**src/rtl/im_fetch_pkg.sv**
```systemverilog
// Shared widths and the prefetch entry type for the instruction-fetch front end.
package im_fetch_pkg;

    localparam int IM_AW = 16;
    localparam int IM_DW = 32;

    typedef struct packed {
        logic [IM_AW-1:0] pc;
        logic [IM_DW-1:0] data;
    } fetch_entry_t;

endpackage

```
**src/rtl/im_fetch_fifo.sv**
```systemverilog
// Small synchronous prefetch FIFO of {pc, data} entries.
// Flush beats push and pop. A push into a full FIFO is accepted only when a pop happens in the same cycle.
module fetch_fifo
    import im_fetch_pkg::*;
#(
    parameter int DEPTH = 2
)(
    input  logic                     clk,
    input  logic                     rst,
    input  logic                     push,
    input  logic                     pop,
    input  logic                     flush,
    input  fetch_entry_t             wr_entry,
    output logic                     full,
    output logic                     empty,
    output logic [$clog2(DEPTH):0]   count,
    output fetch_entry_t             head
);

    localparam int PW = $clog2(DEPTH);
    localparam logic [PW:0] FULL_CNT = (PW+1)'(DEPTH);

    fetch_entry_t    r_mem [DEPTH];
    logic [PW-1:0]   r_wrPtr;
    logic [PW-1:0]   r_rdPtr;
    logic [PW:0]     r_count;
    logic            w_doPop;
    logic            w_doPush;

    assign full     = (r_count == FULL_CNT);
    assign empty    = (r_count == '0);
    assign count    = r_count;
    assign head     = r_mem[r_rdPtr];
    assign w_doPop  = pop & ~empty;
    assign w_doPush = push & (~full | w_doPop);

    // Storage carries no reset; validity is tracked entirely by r_count.
    always_ff @(posedge clk) begin
        if (w_doPush && !flush && !rst) begin
            r_mem[r_wrPtr] <= wr_entry;
        end
    end

    always_ff @(posedge clk) begin
        if (rst || flush) begin
            r_wrPtr <= '0;
            r_rdPtr <= '0;
            r_count <= '0;
        end else begin
            if (w_doPush) begin
                r_wrPtr <= r_wrPtr + 1'b1;
            end
            if (w_doPop) begin
                r_rdPtr <= r_rdPtr + 1'b1;
            end
            case ({w_doPush, w_doPop})
                2'b10:   r_count <= r_count + 1'b1;
                2'b01:   r_count <= r_count - 1'b1;
                default: r_count <= r_count;
            endcase
        end
    end

endmodule

```
**src/rtl/im_fetch.sv**
```systemverilog
// Instruction-fetch initiator: sequential word fetch into a prefetch FIFO, with redirect flush.
module im_fetch
    import im_fetch_pkg::*;
#(
    parameter logic [IM_AW-1:0] RESET_PC = 16'h0000,
    parameter int               DEPTH    = 2
)(
    input  logic               clk,
    input  logic               rst,
    input  logic               fetch_en,
    input  logic               redirect_valid,
    input  logic [IM_AW-1:0]   redirect_pc,
    output logic               inst_valid,
    input  logic               inst_ready,
    output logic [IM_DW-1:0]   inst_data,
    output logic [IM_AW-1:0]   inst_pc,
    output logic               IM_enable,
    output logic [IM_AW-1:0]   IM_address,
    output logic               IM_write,
    output logic [IM_DW-1:0]   IM_in,
    input  logic [IM_DW-1:0]   IM_out
);

    logic [IM_AW-1:0]        r_fetchPc;
    logic                    w_pop;
    logic                    w_space;
    logic                    w_issue;
    logic                    w_full;
    logic                    w_empty;
    logic [$clog2(DEPTH):0]  w_count;
    fetch_entry_t            w_head;
    fetch_entry_t            w_wrEntry;

    // inst_valid is masked during reset so nothing is presented before the FIFO clears.
    assign inst_valid = ~rst & (w_count != '0);
    assign w_pop      = inst_valid & inst_ready;
    assign w_space    = ~w_full | w_pop;
    assign w_issue    = ~rst & fetch_en & ~redirect_valid & w_space;

    assign IM_enable  = w_issue;
    assign IM_address = r_fetchPc;
    assign IM_write   = 1'b0;
    assign IM_in      = '0;

    assign inst_data  = w_head.data;
    assign inst_pc    = w_head.pc;

    assign w_wrEntry.pc   = r_fetchPc;
    assign w_wrEntry.data = IM_out;

    always_ff @(posedge clk) begin
        if (rst) begin
            r_fetchPc <= RESET_PC;
        end else if (redirect_valid) begin
            r_fetchPc <= redirect_pc;
        end else if (w_issue) begin
            r_fetchPc <= r_fetchPc + 1'b1;
        end
    end

    fetch_fifo #(
        .DEPTH (DEPTH)
    ) u_fifo (
        .clk      (clk),
        .rst      (rst),
        .push     (w_issue),
        .pop      (w_pop & ~w_empty),
        .flush    (redirect_valid),
        .wr_entry (w_wrEntry),
        .full     (w_full),
        .empty    (w_empty),
        .count    (w_count),
        .head     (w_head)
    );

endmodule

```
**config.mk**
```make
export PLATFORM = ihp-sg13g2
export DESIGN_NAME = im_fetch
export DESIGN_NICKNAME = d
export VERILOG_FILES = /design/src/rtl/im_fetch_pkg.sv /design/src/rtl/im_fetch_fifo.sv /design/src/rtl/im_fetch.sv
export SDC_FILE = /design/constraint.sdc
export NUM_CORES = 1
export LEC_CHECK = 0
export BUFFER_PORTS_ARGS = -buffer_cell sg13g2_buf_2
export CAP_MARGIN = 20
export CELL_PAD_IN_SITES_DETAIL_PLACEMENT = 1
export CELL_PAD_IN_SITES_GLOBAL_PLACEMENT = 2
export CORE_MARGIN = 20
export CORE_UTILIZATION = 41
export CTS_BUF_LIST = sg13g2_buf_8
export CTS_CLUSTER_SIZE = 5
export DETAILED_ROUTE_END_ITERATION = 10
export PLACE_DENSITY_LB_ADDON = 0.1
export SETUP_SLACK_MARGIN = 0.05
export SYNTH_ARGS = -nofsm -noshare
export SYNTH_HDL_FRONTEND = slang
export SYNTH_SLANG_ARGS = --single-unit
export TNS_END_PERCENT = 1
```
**constraint.sdc**
```tcl
create_clock -name clk -period 3.2 [get_ports clk]
set_clock_uncertainty 0.05 [all_clocks]
set_input_delay 0.64 -clock clk [delete_from_list [all_inputs] [get_ports clk]]
set_output_delay 0.64 -clock clk [all_outputs]
set_load 0.05 [all_outputs]
```
* Word-level counts from Yosys, hierarchy flattened
Memory sizes are Yosys's and may differ from the RTL's. A register that Yosys moved wholly into a read port is not among the register bits.
Cells that the tools add are included.
** Storage, ports and cells
- Input bits :: 53
- RAM bits :: 96
- Logic and storage cells :: 43
- Memories :: 1
- Register bits after elaboration :: 20
** Operators by class
- Bitwise operators :: 14
- Multiplexer cells :: 7
- Add/subtract/negate cells :: 5
- Eq/ne operators :: 3
- Reductions and logical operators :: 9
** Memory list
- u_fifo.r_mem :: depth 2, width 48, read ports 1, clocked after Yosys merged registers in 1, write ports 1, RTL line im_fetch_fifo.sv:23 : fetch_entry_t r_mem [DEPTH];
** Operator list (number)
- 16-bit two-way mux :: 2
- 16-bit by 1-bit adder with 16-bit output, second input constant :: 1
- 1-bit AND :: 8
- 2-bit nonzero test :: 3
- 2-bit == test, second input constant :: 2
- 1-bit two-way mux :: 4
- 1-bit NOT :: 4
- 2-bit one-hot mux with 2 select lines :: 1
- 1-bit adder, second input constant :: 2
- 2-bit by 1-bit adder with 2-bit output, second input constant :: 1
- 2-bit by 1-bit == test with 1-bit output, second input constant :: 1
- 1-bit logical AND :: 2
- 1-bit zero test :: 2
- 2-bit zero test :: 1
- 1-bit OR :: 2
- 2-bit by 1-bit subtractor with 2-bit output, second input constant :: 1
- 1-bit logical OR :: 1

* Depth between registers and ports, before layout
Gate-level depths: netlist (run 1).
- Word-level depth :: 11
- Depth in mapped cells :: 10

* Hierarchy
Synthesis (run 1) repeated with hierarchy kept, for this count alone.
** Second synthesis, totals
- Cell total of the unflattened synthesis :: 438
- Area total of the unflattened synthesis :: 10182.4 µm²
** By module, submodules not included
- fetch_fifo :: area an instance 8023.3 µm², instances 1, cells an instance 288
- im_fetch :: area an instance 2159.1 µm², instances 1, cells an instance 150

* Worst setup path before layout (run 1)
No wires, ideal clock.
- Path type :: input to output
- Start :: in redirect_valid
- End :: out IM_enable
- Buffers on the path :: 2
- Arrival :: 1.204 ns
- Stages on the path :: 6
- Setup slack :: 1.306 ns
- Data required time :: 2.510 ns
- Path through :: buf_4 nor2_2 and2_1 buf_4 nand2_2 inv_4
** On the way
- Cells in the longest elaborated chain, start to end :: 3
** Ends and longest elaborated chain
- start: declaration :: RTL line im_fetch.sv:11 : input logic redirect_valid,
- 1-bit NOT :: RTL line im_fetch.sv:38 : assign w_issue = ~rst & fetch_en & ~redirect_valid & w_space;
- 1-bit AND (2 in a row) :: RTL line im_fetch.sv:38
- end: declaration :: RTL line im_fetch.sv:17 : output logic IM_enable,
No other way between the ends.

* Worst setup path after layout (run 1)
Same ends and word-level chain as after synthesis.

==> results of run 1 <==
-- critical path, stage by stage --
cell and delay [ps]:
buf_2 80, nor2_2 130, and2_1 190, nand2_2 170
inv_4 70, buf_2 160
-- power by group through the flow --
stage / logic (mW) / registers, mW / clock network (mW)
finish: 0.588 / 2.26 / 1.64
global route: 0.630 / 2.28 / 1.74
CTS: 0.594 / 2.26 / 1.67
detailed placement: 0.590 / 2.28 / 0
global placement: 0.585 / 2.27 / 0
floorplan: 0.435 / 2.27 / 0
-- layout make-up --
cell class	instances	area, µm²	share of cell area
inverter	4	27.22	0.002050
sequential	117	5732	0.4317
clock buffer	49	1156	0.08706
tie	150	1089	0.08200
clock inverter	11	59.88	0.004510
multi-input combinational	273	3896	0.2934
timing repair buffer	152	1317	0.09922
-- state kept, by name, indices dropped and copies added, names as in the netlist, named ones only --
name and flops:
IM_address 16, u_fifo.count 2, u_fifo.r_mem 96, u_fifo.r_rdPtr 1, u_fifo.r_wrPtr 1
-- per-layer routing --
metal   global-route usage  vias up  routed length, µm  part of all wire
Metal1                   -     2132                  -                 -
Metal5                   0        -                  0                 0
Metal2              0.1783     1731              11400              0.54
Metal3              0.1174       21               9549              0.45
Metal4                   0        0                117            0.0056
-- synth_stat cells (7+ instances only) --
| library cell | count |
|---|---|
| mux2_1 | 147 |
| dfrbpq_1 | 117 |
| buf_1 | 57 |
| a21oi_1 | 17 |
| nand2_1 | 12 |
| nor3_1 | 12 |
| o21ai_1 | 10 |
| a22oi_1 | 8 |
| nor2_1 | 8 |
| nand2b_1 | 7 |
| nor2b_1 | 7 |
| nor4_1 | 7 |
-- kinds of logic (layout without fill, tap and decap cells) --
| group | count (synthesis) | in the layout | synth area share |
|---|---|---|---|
| mux | 147 | 147 | 0.2590 |
| flops | 117 | 117 | 0.5566 |
| simple gates | 82 | 82 | 0.07488 |
| buf+inv | 74 | 216 | 0.06378 |
| compound gates | 39 | 39 | 0.03732 |
| xor+xnor | 5 | 5 | 0.007047 |
| other cells | 2 | 150 | 0.001409 |
-- final timing paths --
path                                             to  cells after the start  slack [ps]
worst min-delay path            u_fifo.r_mem[0][25]                      1         260
worst max register to register  u_fifo.r_mem[0][30]                      7        1510
worst max-delay path                      IM_enable                      6        1060
worst min register to register  u_fifo.r_mem[0][25]                      1         260
-- metrics by stage --
stage	total power [mW]	setup WS, ps	util
6_report	4.494	1064	0.5424
5_1_grt	4.651	937.0	0.5424
2_1_floorplan	2.703	1306	-
3_5_place_dp	2.869	900.6	0.4928
4_1_cts	4.527	1010	0.5424
3_3_place_gp	2.858	965.6	0.4928
==> results.toml, run 1 <==
[critical_path]
cp-end-kind = "output pin"
reg2reg_from = "u_fifo.count[0]"
path_max_fanout = 7
timing.critical_path.from = "redirect_valid"
critPathLaunchType = "input port"
critPathArrivalTime_ps = 1450
critPathRequiredTime_ps = 2510
path_class = "input port to output pin"

[finish]
instances_no_fill = 756
nNetsFinal = 800
syn_to_final_growth_pct = 28.91
final_area_um2 = 13280
nFillCells = 1561
final_cell_mix = "mux2_1, buf_2, dfrbpq_1, tiehi, buf_8"
diodes = 0
drive_gt1_frac = 0.2302
final_common_cell = "mux2_1"

[timing]
fmax_mhz = 468.3
slew_violations = 0
hold-worst-slack_ps = 263.8
relSlewSlack = 0.8213
rsz0062_at_grt = "no"
finalSetupTns_ps = 0
hold_viol = 0
finalCritPeriodShare = 0.6674
fanout_violations = 1
setup_viol = 0
finalCriticalPeriod_ps = 2136
worst_pin_slew_ps = 448.1

[global_routing]
overflow = 0
grt_pass1_vias = 4560
antenna_found_initial = 0
grt_usage = 0.07222
grt_max_degree = 17
grt_pass1_wl_um = 32050

[clock_tree]
clock_path_buffers = 3
clkLatencyLatePin_ps = 300
clk_transition_reported_paths_ps = 20
ctsResizeCount = 0
cts_setup_buffers = 0
numClockSinks = 117
root_buffer = "buf_8"
postCtsHoldBufs = 0
cts_tree = "built"
cts_buffers = 49
htree_levels = 5

[detailed_routing]
route.detailed.drc = 0
via_per_inst = 5.138
first_pass_iters = 4
wl_um = 21070
drt_iter0_drc = 137
dr_total_vias = 3884
wl_per_cell_um = 27.86
antenna_left = 0

[outcome]
violations = "fanout limit"
run_status = "finished, violations left"

[synth]
synth.area.top_cells = "dfrbpq_1, mux2_1, buf_1, a21oi_1, buf_8"
synth_top_cell_by_area = "dfrbpq_1"
yosys_warnings = 1
ys.flop_type = "dfrbpq_1"
netlist.area_leader.share = 0.5566
ys_seq_elements = 117
netlist_instances = 466
synth_area_um2 = 10300
seq_area_frac_synth = 0.5566
yosysUniqueCellTypes = 34
syn_area_per_cell_um2 = 22.10

[die]
initial_utilization = 0.4208
core_um2 = 24470
ios = 152
die_w_um = 198.5
num_rows = 41
fp.dieH_um = 198.5
nWellTaps = 0
dieArea_um2 = 39400

[worst_hold_path]
worstHoldStart = "u_fifo.r_mem[0][25]"
hold_path_class = "flip-flop to flip-flop"

[power_and_ir_drop]
p_int_mw = 3.545
power.share.switching = 0.2109
pwr-share-comb = 0.131
peakVddDrop_mv = 4.743
leakage_nw = 719.0
powerDensity_nw_per_um2 = 338.5
pwr-share-seq = 0.503
clkPwrFrac = 0.366
switching_power_mw = 0.9479

[placed_design]
io_buffers = 118
dpl.cell_count = 696
post_dp_cell_area_um2 = 12060
place_congestion = 0.5545
place_hpwl_um = 16400

[job]
cap_violations = 0
(Power assumes the default switching activity.)
==> run 2: changes to the inputs <==
--- a/config.mk
+++ b/config.mk
@@ -10,7 +10,7 @@
 export CELL_PAD_IN_SITES_DETAIL_PLACEMENT = 1
 export CELL_PAD_IN_SITES_GLOBAL_PLACEMENT = 2
 export CORE_MARGIN = 20
-export CORE_UTILIZATION = 41
+export CORE_UTILIZATION = 38
 export CTS_BUF_LIST = sg13g2_buf_8
 export CTS_CLUSTER_SIZE = 5
 export DETAILED_ROUTE_END_ITERATION = 10
==> constraint.sdc (replaced) <==
create_clock -name clk -period 2.2 [get_ports clk]
set_clock_uncertainty 0.05 [all_clocks]
set_input_delay 0.44 -clock clk [delete_from_list [all_inputs] [get_ports clk]]
set_output_delay 0.44 -clock clk [all_outputs]
set_load 0.05 [all_outputs]
==> results.toml, run 2 (same netlist as run 1, synthesis figures left out) <==
[critical_path]
cp-end-kind = "output pin"
r2r_end = "IM_address[8]"
critPathArrivalTime_ps = 1360
critPathRequiredTime_ps = 1710
r2r_cells = 5
cpLargestDelayFamily = "buffers and inverters"
cpPeakStageDelay_ps = 310
worst-path-buf-inv = 3
cp.depth = 4
reg2reg_slack_ps = 680
crit_slowest_cell = "dfrbpq_1"
critPathLaunchType = "flip-flop"
crit_chain = "buf_8, buf_1, mux2_1, buf_2"
crit_end = "inst_pc[9]"
path_max_fanout = 8
reg2reg_from = "IM_address[5]"
path_class = "flip-flop to output pin"

[finish]
final_util = 0.5121
drive_gt1_frac = 0.2398
top_register = "u_fifo.r_mem"
final_cell_mix = "mux2_1, buf_2, dfrbpq_1, tiehi, buf_8"
nNetsFinal = 803
largest_reg_flops = 96
final_common_cell = "mux2_1"
syn_to_final_growth_pct = 29.60
nFillCells = 1696
diodes = 0
multiInputGateArea_um2 = 3896
regArea_um2 = 5732

[global_routing]
overflow = 0
grt_pass1_wl_um = 32900
grt_max_degree = 17
grt_pass1_vias = 4530
grt_usage = 0.06960
antenna_found_initial = 0

[timing]
fmax_mhz = 541.6
relSlewSlack = 0.8404
fanout_violations = 1
rsz0062_at_grt = "no"
setup_viol = 0
slew_violations = 0
finalCritPeriodShare = 0.8392
hold_viol = 0
finalSetupTns_ps = 0
worst_pin_slew_ps = 400.2
hold-worst-slack_ps = 247.4
finalCriticalPeriod_ps = 1846

[detailed_routing]
antenna_left = 0
wl_um = 21780
via_per_inst = 5.199
first_pass_iters = 4
route.detailed.drc = 0
wl_per_cell_um = 28.70
drt_iter0_drc = 92
dr_total_vias = 3946

[clock_tree]
htree_levels = 5
cts_setup_buffers = 0
ctsResizeCount = 0
clock_path_buffers = 3
root_buffer = "buf_8"
cts_tree = "built"
cts_buffers = 49
clk_transition_reported_paths_ps = 30
clkLatencyLatePin_ps = 300
numClockSinks = 117
postCtsHoldBufs = 0

[die]
nWellTaps = 0
dieArea_um2 = 41870
ios = 152
num_rows = 42
core_um2 = 26060
fp.dieH_um = 204.6
die_w_um = 204.6
initial_utilization = 0.3952

[job]
cap_violations = 0

[outcome]
violations = "fanout limit"
run_status = "finished, violations left"

[placed_design]
place_congestion = 0.5445
place_hpwl_um = 17020
io_buffers = 118

[power_and_ir_drop]
peakVddDrop_mv = 4.648
powerDensity_nw_per_um2 = 490.4
leakage_nw = 810.9

[worst_hold_path]
hold_path_class = "input port to flip-flop"
## run 2: cell count changes in the layout (fill, tap and decap cells not counted), sizes merged
cell  previous run  this run
buf            201       204
## run 2: worst min-delay path by stage
stage	slack (ps)	from	cells past startpoint	to
finish	250	rst	2	IM_address[4]
CTS	230	rst	2	IM_address[4]
detailed placement	260	u_fifo.r_mem[0][35]	1	u_fifo.r_mem[0][35]
floorplan	250	u_fifo.r_mem[0][10]	1	u_fifo.r_mem[0][10]
global placement	260	u_fifo.r_mem[0][41]	1	u_fifo.r_mem[0][41]
global route	230	rst	2	IM_address[4]
## run 2: worst register-to-register path, stage by stage, from the launching register on
cell and delay, ps:
dfrbpq_1 280, nand4_1 340, or2_1 200, nor3_1 220, mux2_1 220, a21oi_1 70
## run 2: area by class of cell
class / count / area share
Clock buffer: 49 / 0.08660
Clock inverter: 11 / 0.004486
Multi-Input combinational cell: 273 / 0.2919
Tie cell: 150 / 0.08157
Inverter: 4 / 0.002039
Timing Repair Buffer: 155 / 0.1040
Sequential cell: 117 / 0.4294
## run 2: per-layer routing
metal | wire [µm] | track usage | vias up
Metal1 | - | - | 2136
Metal2 | 11970 | 0.1710 | 1782
Metal3 | 9645 | 0.1131 | 28
Metal4 | 165 | 0.0006320 | 0
Metal5 | 0 | 0 | -
## run 2: per-stage QoR
step	setup WS [ps]	total power, mW	cell area [µm²]	cells
after floorplan	625.7	3.932	11370	614
after global placement	289.9	4.157	12130	699
after detailed placement	231.5	4.178	12130	699
after CTS	272.9	6.593	13350	759
after global routing	202.4	6.774	13350	759
final	353.7	6.546	13350	759
## run 2: where the power goes
part,switching [mW],internal (mW)
clock network,0.758,1.64
logic,0.535,0.324
registers,0.0934,3.20
total,1.39,5.16
==> run 3: changes to the inputs <==
--- a/config.mk
+++ b/config.mk
@@ -10,7 +10,7 @@
 export CELL_PAD_IN_SITES_DETAIL_PLACEMENT = 1
 export CELL_PAD_IN_SITES_GLOBAL_PLACEMENT = 2
 export CORE_MARGIN = 20
-export CORE_UTILIZATION = 38
+export CORE_UTILIZATION = 35
 export CTS_BUF_LIST = sg13g2_buf_8
 export CTS_CLUSTER_SIZE = 5
 export DETAILED_ROUTE_END_ITERATION = 10
==> constraint.sdc (replaced) <==
create_clock -name clk -period 1.5 [get_ports clk]
set_clock_uncertainty 0.05 [all_clocks]
set_input_delay 0.3 -clock clk [delete_from_list [all_inputs] [get_ports clk]]
set_output_delay 0.3 -clock clk [all_outputs]
set_load 0.05 [all_outputs]
==> results.toml, run 3 (same netlist as run 1, synthesis figures left out) <==
[global_routing]
overflow = 0
antenna_found_initial = 0
grt_max_degree = 17
grt_usage = 0.06713
grt_pass1_vias = 4583
grt_pass1_wl_um = 33800

[critical_path]
path_class = "flip-flop to output pin"
cp-end-kind = "output pin"
critPathArrivalTime_ps = 1060
critPathRequiredTime_ps = 1150
path_max_fanout = 7
critPathLaunchType = "flip-flop"

[finish]
final_cell_mix = "mux2_1, dfrbpq_1, tiehi"
largest_reg_flops = 96
nNetsFinal = 820
top_register = "u_fifo.r_mem"
diodes = 0
syn_to_final_growth_pct = 33.37
final_common_cell = "mux2_1"
nFillCells = 1844
multiInputGateArea_um2 = 3899
regArea_um2 = 5732
final_util = 0.4819
drive_gt1_frac = 0.2513

[detailed_routing]
via_per_inst = 5.137
wl_um = 22420
dr_total_vias = 3986
drt_iter0_drc = 113
first_pass_iters = 4
wl_per_cell_um = 28.90
route.detailed.drc = 0
antenna_left = 0

[timing]
rsz0062_at_grt = "yes"
setup_viol = 0
relSlewSlack = 0.8973
finalSetupTns_ps = 0
slew_violations = 0
fanout_violations = 1
finalCritPeriodShare = 0.9413
finalCriticalPeriod_ps = 1412
fmax_mhz = 708.2
hold_viol = 0
worst_pin_slew_ps = 257.5

[power_and_ir_drop]
power.share.switching = 0.2112
leakage_nw = 951.9
switching_power_mw = 2.044
p_int_mw = 7.630
clkPwrFrac = 0.363
powerDensity_nw_per_um2 = 704.4
pwr-share-seq = 0.498
peakVddDrop_mv = 6.935
pwr-share-comb = 0.139

[die]
nWellTaps = 0
die_w_um = 211.5
core_um2 = 28500
dieArea_um2 = 44750
fp.dieH_um = 211.5
num_rows = 44
initial_utilization = 0.3613
ios = 152

[placed_design]
place_hpwl_um = 17470
io_buffers = 118
place_congestion = 0.5289

[clock_tree]
postCtsHoldBufs = 0
cts_buffers = 49
cts_tree = "built"
clk_transition_reported_paths_ps = 20
numClockSinks = 117
root_buffer = "buf_8"
clock_path_buffers = 3
htree_levels = 5
clkLatencyLatePin_ps = 300

[outcome]
violations = "fanout limit"
run_status = "finished, violations left"

[job]
cap_violations = 0

[worst_hold_path]
hold_path_class = "input port to flip-flop"
run 3: timing repair:
item | 4_1_cts | 5_1_grt
endpoints found under the setup margin | 40 | 41
gates resized for setup | 5 | 33
setup buffers | 0 | 0
run 3: per-layer routing:
layer / global-route usage / vias up / routed length (µm)
Metal1: - / 2171 / -
Metal2: 0.1695 / 1803 / 12760
Metal3: 0.1061 / 12 / 9575
Metal4: 0 / 0 / 94
Metal5: 0 / - / 0
run 3: path summary, 6_finish.rpt:
path	startpoint	to	slack, ps	cells after the start
max	flip-flop	inst_data[27]	90	4
min	rst	IM_address[3]	110	2
max reg2reg	IM_address[10]	IM_address[13]	270	6
min reg2reg	u_fifo.r_mem[0][39]	u_fifo.r_mem[0][39]	260	1
run 3: power by group through the flow:
stage | Clock, mW | Combinational (mW) | Sequential [mW]
final | 3.51 | 1.35 | 4.81
after global placement | 0 | 1.28 | 4.84
after floorplan | 0 | 0.928 | 4.84
after global routing | 3.75 | 1.44 | 4.85
after detailed placement | 0 | 1.29 | 4.85
after CTS | 3.58 | 1.30 | 4.82
run 3: area by class of cell:
class / count / area share
sequential: 117 / 0.4173
multi-input combinational: 273 / 0.2839
timing repair buffer: 172 / 0.1291
clock buffer: 49 / 0.08415
tie: 150 / 0.07926
clock inverter: 11 / 0.004359
inverter: 4 / 0.001982
run 3: per-stage QoR:
stage / instances / setup WS, ps / cell area (µm²) / hold slack [ps] / total power, mW
floorplan: 614 / 65.70 / 11370 / 248.6 / 5.767
global placement: 716 / 80.98 / 12330 / 257.7 / 6.113
detailed placement: 716 / 55.98 / 12330 / 259.3 / 6.136
CTS: 776 / 0.4782 / 13560 / 94.68 / 9.697
global route: 776 / 12.96 / 13740 / 91.86 / 10.03
finish: 776 / 87.98 / 13740 / 110.5 / 9.675
run 3: critical path: stages (launching register included):
cell	delay [ps]
dfrbpq_1	200
buf_4	130
buf_2	120
mux2_1	170
buf_2	140
